**src/rtl/satsub8_serial.sv**
```systemverilog
// Bit-serial saturating subtractor: one full-adder slice computes a + ~b + 1
// LSB first over WIDTH cycles, then clamps the difference on a sign-rule overflow.
module satsub8_serial #(
  parameter int unsigned WIDTH = 8,
  parameter int unsigned CNT_W = 4
) (
  input  logic             clk,
  input  logic             reset,
  input  logic             start,
  input  logic [WIDTH-1:0] a,
  input  logic [WIDTH-1:0] b,
  output logic             busy,
  output logic             done,
  output logic [WIDTH-1:0] s,
  output logic             ovf
);

  typedef enum logic [1:0] {
    IDLE = 2'd0,
    RUN  = 2'd1,
    DONE = 2'd2
  } state_e;

  localparam logic [CNT_W-1:0] LAST_CNT = CNT_W'(WIDTH - 1);
  localparam logic [WIDTH-1:0] S_MAX    = {1'b0, {(WIDTH-1){1'b1}}};
  localparam logic [WIDTH-1:0] S_MIN    = {1'b1, {(WIDTH-1){1'b0}}};

  state_e           state_q, state_d;
  logic [WIDTH-1:0] a_q, a_d;
  logic [WIDTH-1:0] b_q, b_d;
  logic [WIDTH-1:0] raw_q, raw_d;
  logic [CNT_W-1:0] cnt_q, cnt_d;
  logic             carry_q, carry_d;
  logic             sign_a_q, sign_a_d;
  logic             sign_b_q, sign_b_d;
  logic             busy_q, busy_d;
  logic             done_q, done_d;
  logic [WIDTH-1:0] s_q, s_d;
  logic             ovf_q, ovf_d;

  // Single full-adder slice on the current LSBs, subtrahend inverted.
  logic             b_inv_c;
  logic             sum_bit_c;
  logic             carry_nxt_c;
  logic [WIDTH-1:0] raw_shift_c;
  logic             ovf_c;

  always_comb begin
    b_inv_c     = ~b_q[0];
    sum_bit_c   = a_q[0] ^ b_inv_c ^ carry_q;
    carry_nxt_c = (a_q[0] & b_inv_c) | (a_q[0] & carry_q) | (b_inv_c & carry_q);
    raw_shift_c = {sum_bit_c, (WIDTH-1)'(raw_q >> 1)};
    // Operand signs are held separately since A/B are shifted away during RUN.
    ovf_c       = (sign_a_q != sign_b_q) && (raw_shift_c[WIDTH-1] != sign_a_q);
  end

  // Next-state and registered-output logic.
  always_comb begin
    state_d  = state_q;
    a_d      = a_q;
    b_d      = b_q;
    raw_d    = raw_q;
    cnt_d    = cnt_q;
    carry_d  = carry_q;
    sign_a_d = sign_a_q;
    sign_b_d = sign_b_q;
    busy_d   = 1'b0;
    done_d   = 1'b0;
    s_d      = s_q;
    ovf_d    = ovf_q;

    unique case (state_q)
      IDLE, DONE: begin
        if (start) begin
          state_d  = RUN;
          a_d      = a;
          b_d      = b;
          sign_a_d = a[WIDTH-1];
          sign_b_d = b[WIDTH-1];
          carry_d  = 1'b1;
          cnt_d    = '0;
          raw_d    = '0;
          busy_d   = 1'b1;
        end else begin
          state_d = IDLE;
        end
      end
      RUN: begin
        a_d     = a_q >> 1;
        b_d     = b_q >> 1;
        carry_d = carry_nxt_c;
        raw_d   = raw_shift_c;
        cnt_d   = cnt_q + CNT_W'(1);
        busy_d  = 1'b1;
        if (cnt_q == LAST_CNT) begin
          state_d = DONE;
          busy_d  = 1'b0;
          done_d  = 1'b1;
          ovf_d   = ovf_c;
          s_d     = ovf_c ? (sign_a_q ? S_MIN : S_MAX) : raw_shift_c;
        end
      end
      default: begin
        state_d = IDLE;
      end
    endcase
  end

  always_ff @(posedge clk) begin
    if (reset) begin
      state_q  <= IDLE;
      a_q      <= '0;
      b_q      <= '0;
      raw_q    <= '0;
      cnt_q    <= '0;
      carry_q  <= 1'b0;
      sign_a_q <= 1'b0;
      sign_b_q <= 1'b0;
      busy_q   <= 1'b0;
      done_q   <= 1'b0;
      s_q      <= '0;
      ovf_q    <= 1'b0;
    end else begin
      state_q  <= state_d;
      a_q      <= a_d;
      b_q      <= b_d;
      raw_q    <= raw_d;
      cnt_q    <= cnt_d;
      carry_q  <= carry_d;
      sign_a_q <= sign_a_d;
      sign_b_q <= sign_b_d;
      busy_q   <= busy_d;
      done_q   <= done_d;
      s_q      <= s_d;
      ovf_q    <= ovf_d;
    end
  end

  assign busy = busy_q;
  assign done = done_q;
  assign s    = s_q;
  assign ovf  = ovf_q;

endmodule

```
**config.mk**
```make
export PLATFORM = asap7
export DESIGN_NAME = satsub8_serial
export DESIGN_NICKNAME = d
export VERILOG_FILES = /design/src/rtl/satsub8_serial.sv
export SDC_FILE = /design/constraint.sdc
export NUM_CORES = 1
export LEC_CHECK = 0
export CAP_MARGIN = 30
export CORE_MARGIN = 3
export CORE_UTILIZATION = 50
export CORNER = WC
export DETAILED_ROUTE_END_ITERATION = 16
export DONT_BUFFER_PORTS = 1
export PLACE_DENSITY = 0.68
export SYNTH_ARGS = -nofsm -noshare
export SYNTH_HDL_FRONTEND = slang
export SYNTH_SLANG_ARGS = --single-unit
export TNS_END_PERCENT = 100
```
**constraint.sdc**
```tcl
# times in ps, capacitances in fF
create_clock -name clk -period 630 [get_ports clk]
set_clock_uncertainty 5 [all_clocks]
set_input_delay 126 -clock clk [delete_from_list [all_inputs] [get_ports clk]]
set_output_delay 126 -clock clk [all_outputs]
set_load 1 [all_outputs]
```
**asap7_excerpts/config.mk**
```make
# Some lines of asap7/config.mk
# A value set with ?= is a default, which the design's own settings replace.
export DONT_USE_CELLS          = *x1p*_ASAP7* *xp*_ASAP7*
export DONT_USE_CELLS          += SDF* ICG*
export IO_PLACER_H             ?= M4
export IO_PLACER_V             ?= M5
export PLACE_DENSITY ?= 0.60
export MIN_ROUTING_LAYER       ?= M2
export MIN_CLK_ROUTING_LAYER   ?= M4
export MAX_ROUTING_LAYER       ?= M7
```
**asap7_excerpts/tech.lef**
```lef
# Some lines of asap7/lef/asap7_tech_1x_201209.lef
LAYER M2
  TYPE ROUTING ;
  DIRECTION HORIZONTAL ;
  WIDTH 0.018 ;
  PITCH 0.045 0.036 ;
END M2
LAYER M3
  TYPE ROUTING ;
  DIRECTION VERTICAL ;
  PITCH 0.036 ;
  WIDTH 0.018 ;
END M3
LAYER M4
  TYPE ROUTING ;
  DIRECTION HORIZONTAL ;
  PITCH 0.048 ;
  WIDTH 0.024 ;
END M4
LAYER M5
  TYPE ROUTING ;
  DIRECTION VERTICAL ;
  PITCH 0.048 ;
  WIDTH 0.024 ;
END M5
LAYER M6
  TYPE ROUTING ;
  DIRECTION HORIZONTAL ;
  PITCH 0.064 ;
  WIDTH 0.032 ;
END M6
LAYER M7
  TYPE ROUTING ;
  DIRECTION VERTICAL ;
  PITCH 0.064 ;
  WIDTH 0.032 ;
  TYPE ROUTING ;
  DIRECTION VERTICAL ;
END M7
# Some lines of asap7/lef/asap7sc7p5t_28_R_1x_220121a.lef
SITE asap7sc7p5t
  CLASS CORE ;
  SIZE 0.054 BY 0.270 ;
END asap7sc7p5t
```
**asap7_excerpts/setRC.tcl**
```tcl
# Some lines of asap7/setRC.tcl
# Resistance in kohm and capacitance in fF, per um of wire. Final timing uses extracted values instead.
set_layer_rc -layer M2 -resistance 4.62311E-02 -capacitance 1.84542E-01
set_layer_rc -layer M3 -resistance 3.63251E-02 -capacitance 1.53955E-01
set_layer_rc -layer M4 -resistance 2.03083E-02 -capacitance 1.89434E-01
set_layer_rc -layer M5 -resistance 1.93005E-02 -capacitance 1.71593E-01
set_layer_rc -layer M6 -resistance 1.18619E-02 -capacitance 1.76146E-01
set_layer_rc -layer M7 -resistance 1.25311E-02 -capacitance 1.47030E-01
set_wire_rc -signal -resistance 3.23151E-02 -capacitance 1.73323E-01
set_wire_rc -clock -resistance 5.13971E-02 -capacitance 1.44549E-01
```
**asap7_excerpts/cells.lib**
```liberty
/* Parts of the Liberty data used for synthesis and timing (excerpt, values as in the source).
   Cells: for some kinds of gate, the type with the most instances after synthesis (run 1). Some
   cells of the worst setup path after layout (run 1) are included. Some of that path's arcs have
   their delay table, in full. Where several tables fit an arc's edges, the slowest sets its delay;
   tables that set no delay on this path are left out. All files have the units and conditions of
   the first. Everything else is left out. */
/* asap7/lib/NLDM/asap7sc7p5t_AO_RVT_SS_nldm_211120.lib.gz */
library (asap7sc7p5t_AO_RVT_SS_nldm_211120) {
  delay_model : table_lookup;
  capacitive_load_unit (1,ff);
  leakage_power_unit : "1pW";
  time_unit : "1ps";
  voltage_unit : "1V";
  nom_temperature : 100;
  nom_voltage : 0.63;
  operating_conditions (PVT_0P63V_100C) {
    process : 1;
    temperature : 100;
    voltage : 0.63;
  }
  lu_table_template (delay_template_7x7_x1) {
    variable_1 : input_net_transition;
    variable_2 : total_output_net_capacitance;
  }
  cell (AO32x1_ASAP7_75t_R) {
    area : 0.11664;
    pin (Y) {
      direction : output;
      function : "(A1 * A2 * A3) + (B1 * B2)";
      timing () {
        related_pin : "B1";
        timing_sense : positive_unate;
        timing_type : combinational;
        when : "(A1 * A2 * !A3 * B2)";
        cell_rise (delay_template_7x7_x1) {
          index_1 ("5, 10, 20, 40, 80, 160, 320");
          index_2 ("0.72, 1.44, 2.88, 5.76, 11.52, 23.04, 46.08");
          values ( \
            "32.9091, 39.0274, 49.4927, 68.5822, 105.593, 179.235, 326.334", \
            "34.4663, 40.7022, 51.1411, 70.1372, 107.161, 180.812, 327.904", \
            "37.7144, 43.8297, 54.2877, 73.396, 110.421, 184.07, 331.173", \
            "44.1145, 50.2219, 60.68, 79.8145, 116.867, 190.53, 337.643", \
            "54.5357, 60.8926, 71.5797, 90.8176, 127.884, 201.566, 348.688", \
            "69.0546, 75.7739, 86.7843, 106.297, 143.821, 217.404, 364.516", \
            "88.828, 96.3394, 107.97, 128.001, 165.307, 239.802, 386.571" \
          );
        }
      }
    }
    pin (A1) {
      direction : input;
      capacitance : 0.466978;
    }
    pin (A2) {
      direction : input;
      capacitance : 0.382854;
    }
    pin (A3) {
      direction : input;
      capacitance : 0.431154;
    }
    pin (B1) {
      direction : input;
      capacitance : 0.415392;
    }
    pin (B2) {
      direction : input;
      capacitance : 0.373094;
    }
  }
}
/* asap7/lib/NLDM/asap7sc7p5t_INVBUF_RVT_SS_nldm_220122.lib.gz */
library (asap7sc7p5t_INVBUF_RVT_SS_nldm_211120) {
  cell (INVx1_ASAP7_75t_R) {
    area : 0.04374;
    leakage_power () {
      value : 707.158;
    }
    pin (Y) {
      direction : output;
      function : "!A";
    }
    pin (A) {
      direction : input;
      capacitance : 0.578766;
    }
  }
}
/* asap7/lib/NLDM/asap7sc7p5t_OA_RVT_SS_nldm_211120.lib.gz */
library (asap7sc7p5t_OA_RVT_SS_nldm_211120) {
  lu_table_template (delay_template_7x7_x1) {
    variable_1 : input_net_transition;
    variable_2 : total_output_net_capacitance;
  }
  cell (OA21x2_ASAP7_75t_R) {
    area : 0.10206;
    leakage_power () {
      value : 2495.68;
    }
    pin (Y) {
      direction : output;
      function : "(A1 * B) + (A2 * B)";
      timing () {
        related_pin : "B";
        timing_sense : positive_unate;
        timing_type : combinational;
        when : "(A1 * !A2)";
        cell_rise (delay_template_7x7_x1) {
          index_1 ("5, 10, 20, 40, 80, 160, 320");
          index_2 ("1.44, 2.88, 5.76, 11.52, 23.04, 46.08, 92.16");
          values ( \
            "31.3748, 37.1879, 47.3201, 66.2706, 103.404, 177.302, 324.842", \
            "32.7354, 38.5181, 48.6489, 67.6206, 104.745, 178.646, 326.18", \
            "35.238, 41.0318, 51.1656, 70.1338, 107.277, 181.18, 328.713", \
            "40.1875, 45.9779, 56.11, 75.0625, 112.223, 186.125, 333.661", \
            "48.4416, 54.4008, 64.7197, 83.7389, 120.904, 194.813, 342.381", \
            "60.4605, 66.692, 77.1917, 96.3661, 133.995, 207.638, 355.171", \
            "77.876, 84.6309, 95.6108, 115.022, 152.373, 226.569, 374.313" \
          );
        }
      }
    }
    pin (A1) {
      direction : input;
      capacitance : 0.513005;
    }
    pin (A2) {
      direction : input;
      capacitance : 0.542924;
    }
    pin (B) {
      direction : input;
      capacitance : 0.531608;
    }
  }
}
/* asap7/lib/NLDM/asap7sc7p5t_SEQ_RVT_SS_nldm_220123.lib */
library (asap7sc7p5t_SEQ_RVT_SS_nldm_220123) {
  lu_table_template (delay_template_7x7) {
    variable_1 : input_net_transition;
    variable_2 : total_output_net_capacitance;
  }
  cell (DFFHQNx1_ASAP7_75t_R) {
    area : 0.2916;
    leakage_power () {
      value : 3148.24;
    }
    pin (QN) {
      direction : output;
      function : "IQN";
      timing () {
        related_pin : "CLK";
        timing_sense : non_unate;
        timing_type : rising_edge;
        cell_fall (delay_template_7x7) {
          index_1 ("5, 10, 20, 40, 80, 160, 320");
          index_2 ("0.72, 1.44, 2.88, 5.76, 11.52, 23.04, 46.08");
          values ( \
            "68.9433, 77.2515, 90.3294, 109.369, 140.568, 197.644, 309.42", \
            "70.7562, 79.0601, 92.1511, 111.196, 142.39, 199.458, 311.233", \
            "74.375, 82.6789, 95.7604, 114.813, 145.952, 203.077, 314.854", \
            "81.2066, 89.5065, 102.591, 121.647, 152.842, 209.916, 321.694", \
            "91.8459, 100.137, 113.216, 132.27, 163.476, 220.554, 332.333", \
            "106.723, 115.02, 128.135, 147.19, 178.431, 235.508, 347.295", \
            "127.73, 135.986, 149.019, 168.13, 199.333, 256.593, 368.331" \
          );
        }
      }
    }
    pin (CLK) {
      direction : input;
      capacitance : 0.446638;
    }
    pin (D) {
      direction : input;
      capacitance : 0.524726;
    }
    ff (IQN,IQNN) {
      clocked_on : "CLK";
      next_state : "!D";
    }
  }
}
```
Word-level counts from Yosys, hierarchy flattened
Index checks and enable logic that the tools add are counted.
{ "word_totals": {"register_bits": 44, "inputBits": 19, "output_inout_bits": 11, "word_cells": 56} }
{ "op_classes": {"add_sub_neg": 1, "eq_ne": 7, "mux": 19, "bitwise": 9, "n_reduce_logical": 8} }
{ "ops": {"columns": ["operator", "n"], "rows": [
  ["$pmux W8 S2", 3],
  ["$mux W8", 5],
  ["$pmux W4 S2", 1],
  ["$reduce_and A2 Y1", 3],
  ["$mux W1", 5],
  ["$add A4 B1 Y4 const B", 1],
  ["$eq A4 B3 Y1 const B", 1],
  ["$mux W4", 1],
  ["$ne A2 B2 Y1 const B", 2],
  ["$pmux W1 S2", 2],
  ["$pmux W2 S2", 1],
  ["$reduce_or A2 Y1", 2],
  ["$and A1 B1 Y1", 3],
  ["$eq A2 B1 Y1 const B", 1],
  ["$eq A2 B2 Y1 const B", 1],
  ["$logic_not A2 Y1", 1],
  ["$mux W2", 1],
  ["$ne A1 B1 Y1", 2],
  ["$not A1 Y1", 2],
  ["$or A1 B1 Y1", 2],
  ["$reduce_bool A2 Y1", 1],
  ["$xor A1 B1 Y1", 2],
  ["$logic_and A1 B1 Y1", 1]
]} }

Depth between registers and ports, before layout
Gate-level depths: netlist (run 1).
{ "logic_depth": {"depth_word": 6, "ltp_mapped": 6, "depth_no_buf": 4} }

Worst setup path before layout (run 1)
OpenSTA, ideal clock, no wires.
{ "synth_timing": {"path_kind": "input to register", "from": "input reset", "to": "register s_q[0] (netlist: s[0])", "setup_ps": 27.3, "t_arrival_ps": 337.1, "required_ps": 597.7, "path_slack_ps": 260.6, "stages": 6, "n_path_buf": 2, "path_cell_list": "BUFx3 -> INVx3 -> AND5x2 -> OA21x2 -> AO32x1 -> BUFx3"} }
{ "synth_lines": {"columns": ["item", "line_no", "rtl"], "rows": [
  ["from (decl)", "8", "input logic reset,"],
  ["to (signal assigned)", "121", "s_q <= '0;"],
  ["to (signal assigned)", "134", "s_q <= s_d;"],
  ["to (decl)", "38", "logic [WIDTH-1:0] s_q, s_d;"]
]} }

Worst setup path in the final report (run 1)
{ "layout_timing": {"from": "register state_q[0]", "to": "register s_q[4] (netlist: s[4])"} }
{ "layout_between": {"elab_chain_cells": 2} }
{ "layout_lines": {"columns": ["item", "line_no", "rtl"], "rows": [
  ["from (decl)", "28", "state_e state_q, state_d;"],
  ["from (signal assigned)", "124", "state_q <= state_d;"],
  ["$eq A2 B1 Y1", "72", "unique case (state_q)"],
  ["$reduce_and A2 Y1 (no line)", null, null]
]} }
Every way passes these cells.
A chain may end at the register's enable or synchronous reset.

Use of the excerpt's cells after synthesis (run 1)
{ "synth_cell_usage": {"columns": ["lib_cell", "n", "area_um2"], "rows": [
  ["DFFHQNx1", 43, 12.539],
  ["INVx1", 37, 1.618],
  ["OA21x2", 27, 2.756],
  ["AO32x1", 21, 2.449],
  ["types not in the excerpt (25)", 105, 10.439],
  ["total", 233, 29.802]
]} }

Cell delays on the worst setup path of the routed design (run 1)
Extracted parasitics: loads include the wires, and delays are computed at the effective capacitance, not at the whole load.
{ "layout_path_start": {"path_kind": "register to register", "launch_clock_arrival_ps": 80.7} }
{ "layout_path_arcs": {"columns": ["lib_cell", "pins", "edge_in_out", "input_wire_delay_ps", "in_slew_ps", "fanout", "load_fF", "cell_delay_ps", "t_out_ps"], "rows": [
  ["DFFHQNx1", "CLK -> QN", "rise -> fall", 0.0, 59.7, 14, 9.89, 148.8, 229.5],
  ["INVx2", "A -> Y", "fall -> rise", 0.9, 126.7, 19, 11.67, 84.0, 314.3],
  ["AND5x2", "A -> Y", "rise -> rise", 2.3, 111.8, 2, 1.23, 68.5, 385.1],
  ["OA21x2", "B -> Y", "rise -> rise", 0.1, 25.9, 7, 4.09, 46.3, 431.5],
  ["AO32x1", "B1 -> Y", "rise -> rise", 1.1, 39.6, 1, 0.63, 43.2, 475.8]
]} }
{ "layout_path_end": {"t_arrival_ps": 475.8, "required_ps": 682.3, "path_slack_ps": 206.5} }

==> out/qor.csv, run 1 <==
metric,value,unit
hpwl,380,um
critPathKind,flip-flop to flip-flop,
yosysSeqAreaShare,42.1,%
fin_hold_ws,19.7,ps
clk_pin_slew,60,ps
rr_endpoint,s[4],
drcViolationCount,0,
slew_viol_final,0,
num_rows,27,
num-nets-final,236,
final_common_cell,DFFHQNx1,
rsz0062_at_grt,false,
final_util,53.8,%
synth.distinct_cells,29,
period_share,67.2,%
worstPathRequired,682,ps
nFillCells,310,
clockBufferDepth,2,
holdPathEnd,raw_q[1],
vias,1807,
core,55.9,um2
ant_nets,0,
grt_usage,3.37,%
maxCapViolations,0,
synth.ff_latch_count,43,
startpoint,state_q[0],
crit_path_end_kind,flip-flop,
die_w,13.7,um
netlist_area,29.8,um2
die_area,188,um2
m2_usage,7.28,%
finalSetupViolations,0,
rr_worst_depth,4,
die_h,13.7,um
worstHoldPathCells,1,
hold_viol,0,
io_buffers,0,
cts_setup_buffers,0,
period_needed,424,ps
drive_above_1_share,28.9,%
r2r_start,state_q[0],
fin_cells,272,
grt_pass1_vias,1636,
ys_warn_count,1,
p_leak,0.348,uW
tns,0,ps
place_ws,222,ps
drt-vias-per-instance,6.64,
cts.sinks,43,
grt-ovfl-total,0,
grt_max_degree,31,
min_from,reset,
drt_iter0_drc,95,
hold_buffers,0,
clockRootBuffer,BUFx2,
ir_drop,0.000946,V
worstSkewPairLatency,81,ps
dp.cells,264,
htreeDepth,2,
hold_path_class,input port to flip-flop,
cp-start-kind,flip-flop,
grt.busiest_layer,M2,
outcome,"complete, no violations",
worstMarginPinSlew,160,ps
wl_per_cell,1.92,um
use_m3,5.27,%
relSlewSlack,49.9,%
clock.fmax,2360,MHz
syn_to_final_growth,0.928,%
grtUsagem4,2.14,%
postLayoutSetupSlackWorst,206,ps
final_cell_mix,"DFFHQNx1, INVx1, OA21x2",
drt-total-wl,523,um
grt_pass1_wl,828,um
regToRegSetupSlack,206,ps
syn_inst,233,
power_density,3950,nW/um2
syn_area_per_cell,0.128,um2
io_pins,30,
syn-num-nets,252,
post_cts_resized,0,
worstPathArrival,476,ps
cp_max_fo,19,
start_util,53.3,%
cts_tree,done,
drt-pass1-iter-count,4,
cts_made_buffers,5,
n_antenna_cell,0,
routabilityCongestion,0.511,
-- layer usage --
metal	up-vias	wire length, um	share of wire, %
M7	-	0	0
M6	0	0	0
M5	0	44	8.4
M4	25	61	12
M3	88	212	41
M2	950	205	39
M1	744	-	-
-- worst max path at each step --
stage	endpoint	slack, ps	depth (start not counted)
2_1_floorplan	s[0]	261	6
3_3_place_gp	s[5]	224	4
6_report	s[4]	206	4
4_1_cts	s[4]	210	4
5_1_grt	s[4]	192	4
3_5_place_dp	s[4]	222	4
-- report_power, final --
group | switching (uW) | total, uW | internal [uW] | leakage, uW
clock | 19.6 | 33.6 | 14.0 | 0.0108
sequential | 1.86 | 68.5 | 66.6 | 0.113
combinational | 8.70 | 16.6 | 7.67 | 0.225
total | 30.2 | 119 | 88.2 | 0.348
-- Yosys cell counts --
library cell  instances  area share, %
DFFHQNx1             43             42
INVx1                37            5.4
OA21x2               27            9.2
AO32x1               21            8.2
AND2x2               16            4.7
BUFx2                13            3.2
NAND2x1              11            3.2
NOR2x1                9            2.6
OR3x1                 9            2.6
AO21x1                8            2.3
AOI21x1               8            3.1
BUFx3                 8            2.3
AND3x1                3           0.88
BUFx6f                3            1.5
AOI22x1               2           0.98
OA211x2               2           0.78
AND5x1                1           0.39
AND5x2                1           0.98
AO31x2                1           0.78
INVx2                 1           0.20
INVx3                 1           0.24
MAJx2                 1           0.44
NOR3x1                1           0.54
OA31x2                1           0.73
OR4x1                 1           0.34
OR4x2                 1           0.39
XNOR2x1               1           0.59
XNOR2x2               1           0.54
XOR2x2                1           0.54
-- worst max-delay path, stage by stage, from the launching register on --
cell,delay (ps)
DFFHQNx1,149
INVx2,84
AND5x2,68
OA21x2,46
AO32x1,43
-- per-stage QoR --
stage,cell area [um2],total power (uW)
final,30.1,119
after global routing,30.1,122
after CTS,30.1,119
after detailed placement,29.4,87.8
after global placement,29.4,87.8
after floorplan,29.8,88.5
-- area by class of cell --
| cell class | instances | area (um2) | share of cell area (%) |
|---|---|---|---|
| inverter | 39 | 1.75 | 5.82 |
| sequential | 43 | 12.5 | 41.7 |
| timing repair buffer | 1 | 0.0729 | 0.242 |
| clock buffer | 8 | 0.714 | 2.38 |
| multi-input combinational | 127 | 13.4 | 44.6 |
| tap | 54 | 1.57 | 5.24 |
-- state kept, by name, summed over array words and instances (netlist names) --
register and cells:
cnt_q 4, busy 1, b_q 8, a_q 8
sign_a_q 1, done 1, ovf 1, s 8
sign_b_q 1, carry_q 1, raw_q 7, state_q 2
-- cells by family after synthesis --
group,Yosys count,share of synthesized area [%]
compound gates,70,26.2
buf+inv,63,12.9
simple gates,53,16.7
flops,43,42.1
xor+xnor,3,1.66
fa+ha+maj,1,0.440
(Power assumes the default switching activity.)
==> run 2: changes to the inputs <==
--- a/config.mk
+++ b/config.mk
@@ -11,7 +11,7 @@
 export CORNER = WC
 export DETAILED_ROUTE_END_ITERATION = 16
 export DONT_BUFFER_PORTS = 1
-export PLACE_DENSITY = 0.68
+export PLACE_DENSITY = 0.7
 export SYNTH_ARGS = -nofsm -noshare
 export SYNTH_HDL_FRONTEND = slang
 export SYNTH_SLANG_ARGS = --single-unit
==> constraint.sdc (replaced) <==
# times in ps, capacitances in fF
create_clock -name clk -period 340 [get_ports clk]
set_clock_uncertainty 5 [all_clocks]
set_input_delay 68 -clock clk [delete_from_list [all_inputs] [get_ports clk]]
set_output_delay 68 -clock clk [all_outputs]
set_load 1 [all_outputs]
==> out/qor.csv, run 2 (synthesized netlist as in run 1, its figures left out) <==
metric,value,unit,change
outcome,"complete, no violations",,
core,55.9,um2,unchanged
power_density,7040,nW/um2,+78%
period_needed,333,ps,-90.4 ps
worstSetupEndpoint,s[6],,
p_sw_share,25.5,%,+0.041 points
clock.fmax,3000,MHz,+27%
ir_drop,0.00165,V,+74%
io_buffers,0,,unchanged
vias,1989,,+10%
share_comb_of_total_power,18.0,%,+4.0 points
worstHoldPathCells,3,,+2
postLayoutSetupSlackWorst,6.87,ps,-200 ps
cts.sinks,43,,unchanged
nFillCells,301,,-2.9%
ant_nets,0,,unchanged
hold_viol,0,,unchanged
grt_usage,3.50,%,+0.12 points
num-nets-final,263,,+11%
rr_endpoint,s[6],,
routabilityCongestion,0.523,,+2.3%
critPathKind,flip-flop to flip-flop,,
slew_viol_final,0,,unchanged
slowest_delay,102,ps,-46 ps
r2r_start,cnt_q[2],,
rr_worst_depth,4,,unchanged
worstPathRequired,416,ps,-266 ps
worstMarginPinSlew,131,ps,-29.5 ps
htreeDepth,2,,unchanged
clockBufferDepth,2,,unchanged
drt-pass1-iter-count,4,,unchanged
drt-vias-per-instance,6.65,,+0.13%
clockRootBuffer,BUFx2,,
start_util,53.3,%,unchanged
wl_per_cell,1.84,um,-4.2%
crit_path_end_kind,flip-flop,,
hpwl,403,um,+6.3%
n_antenna_cell,0,,unchanged
net-switching-power,58.2,uW,+93%
hold_path_class,input port to flip-flop,,
cp_max_fo,5,,-14
grt_pass1_vias,1770,,+8.2%
cp-start-kind,flip-flop,,
fin_hold_ws,8.06,ps,-11.6 ps
die_h,13.7,um,unchanged
crit_chain,OR3x1 -> OR4x1 -> BUFx2 -> AO32x1,,
worstPathArrival,409,ps,-67 ps
final_util,58.1,%,+4.3 points
io_pins,30,,unchanged
final_cell_mix,"DFFHQNx1, INVx1, OA21x2",,
drive_above_1_share,36.7,%,+7.8 points
num_rows,27,,unchanged
p_leak,0.395,uW,+13%
clkPwrFrac,27.0,%,-1.3 points
dp.cells,280,,+6.1%
p_total,229,uW,+93%
intPower,170,uW,+93%
relSlewSlack,59.1,%,+9.2 points
clk_pin_slew,56,ps,-4 ps
wl_m2,217,um,+5.9%
cpLargestDelayFamily,simple AND/OR/NAND/NOR gates,,
die_w,13.7,um,unchanged
seqPwrFrac,55.0,%,-2.7 points
startpoint,cnt_q[2],,
place_ws,-2.06,ps,-224 ps
syn_to_final_growth,8.90,%,
drt-total-wl,551,um,+5.4%
regToRegSetupSlack,7,ps,-200 ps
finalSetupViolations,0,,unchanged
grt-ovfl-total,0,,unchanged
grt_pass1_wl,862,um,+4.1%
grt_max_degree,30,,-3.2%
fin_cells,299,,+9.9%
worstSkewPairLatency,81,ps,about the same
cp_num_cells,4,,unchanged
die_area,188,um2,unchanged
drcViolationCount,0,,unchanged
cts_tree,done,,
cts_made_buffers,5,,unchanged
wl_m3,234,um,+10%
final_common_cell,DFFHQNx1,,
period_share,98.0,%,+31 points
drt_iter0_drc,59,,-38%
crit_slowest_cell,DFFHQNx1,,
dr_wl_m4,63,um,+3.3%
maxCapViolations,0,,unchanged
critical_path_buf_inv_count,1,,unchanged
[run 2: final cells by class]
cell class | count | area, um2 | area share (%)
clock buffers | 8 | 0.714 | 2.20
inverters | 39 | 1.79 | 5.53
multi-input cells | 127 | 13.4 | 41.4
flip-flops and latches | 43 | 12.5 | 38.6
well taps | 54 | 1.57 | 4.85
repair buffers | 28 | 2.41 | 7.41
[run 2: worst min-delay path by stage]
stage	from	to
after floorplan	start	cnt_q[2]
after global placement	reset	raw_q[4]
after detailed placement	reset	raw_q[5]
after CTS	b[7]	b_q[7]
after global routing	a[7]	a_q[7]
final	a[7]	a_q[7]
[run 2: through the flow]
step	cell area, um2	setup TNS [ps]
global placement	30.7	-14.4
CTS	31.7	0
detailed placement	30.7	-7.93
floorplan	29.8	-78.4
finish	32.5	0
global route	32.5	-0.917
[run 2: metal layers]
| metal | track usage [%] | share of wire, % | up-vias |
|---|---|---|---|
| M7 | 0 | 0 | - |
| M6 | 0 | 0 | 0 |
| M5 | 1.78 | 6.4 | 0 |
| M4 | 2.43 | 11 | 26 |
| M3 | 5.72 | 42 | 92 |
| M2 | 7.37 | 39 | 1074 |
| M1 | - | - | 797 |
[run 2: power groups by stage]
stage                     logic, uW  clock network, uW  registers, uW
after CTS                      36.0               63.1            126
after detailed placement       34.3                  0            131
final                          41.1               61.6            126
after floorplan                32.5                  0            131
after global placement         34.2                  0            131
after global routing           43.2               66.4            126
[run 2: worst reg2reg max path, delay by kind of cell, from the launching register on]
family	cells	stage delay [ps]
and+or+nand+nor	2	130
DFF	1	102
AOI/OAI and AO/OA	1	49
buffers and inverters	1	48
[run 2: timing repair]
action | 4_1_cts | 5_1_grt
setup buffers | 2 | 8
hold buffers | 1 | 0
endpoints found under the hold margin | 14 | 0
gates resized for setup | 3 | 3
pin swaps | 4 | 7
setup endpoints to repair | 13 | 13
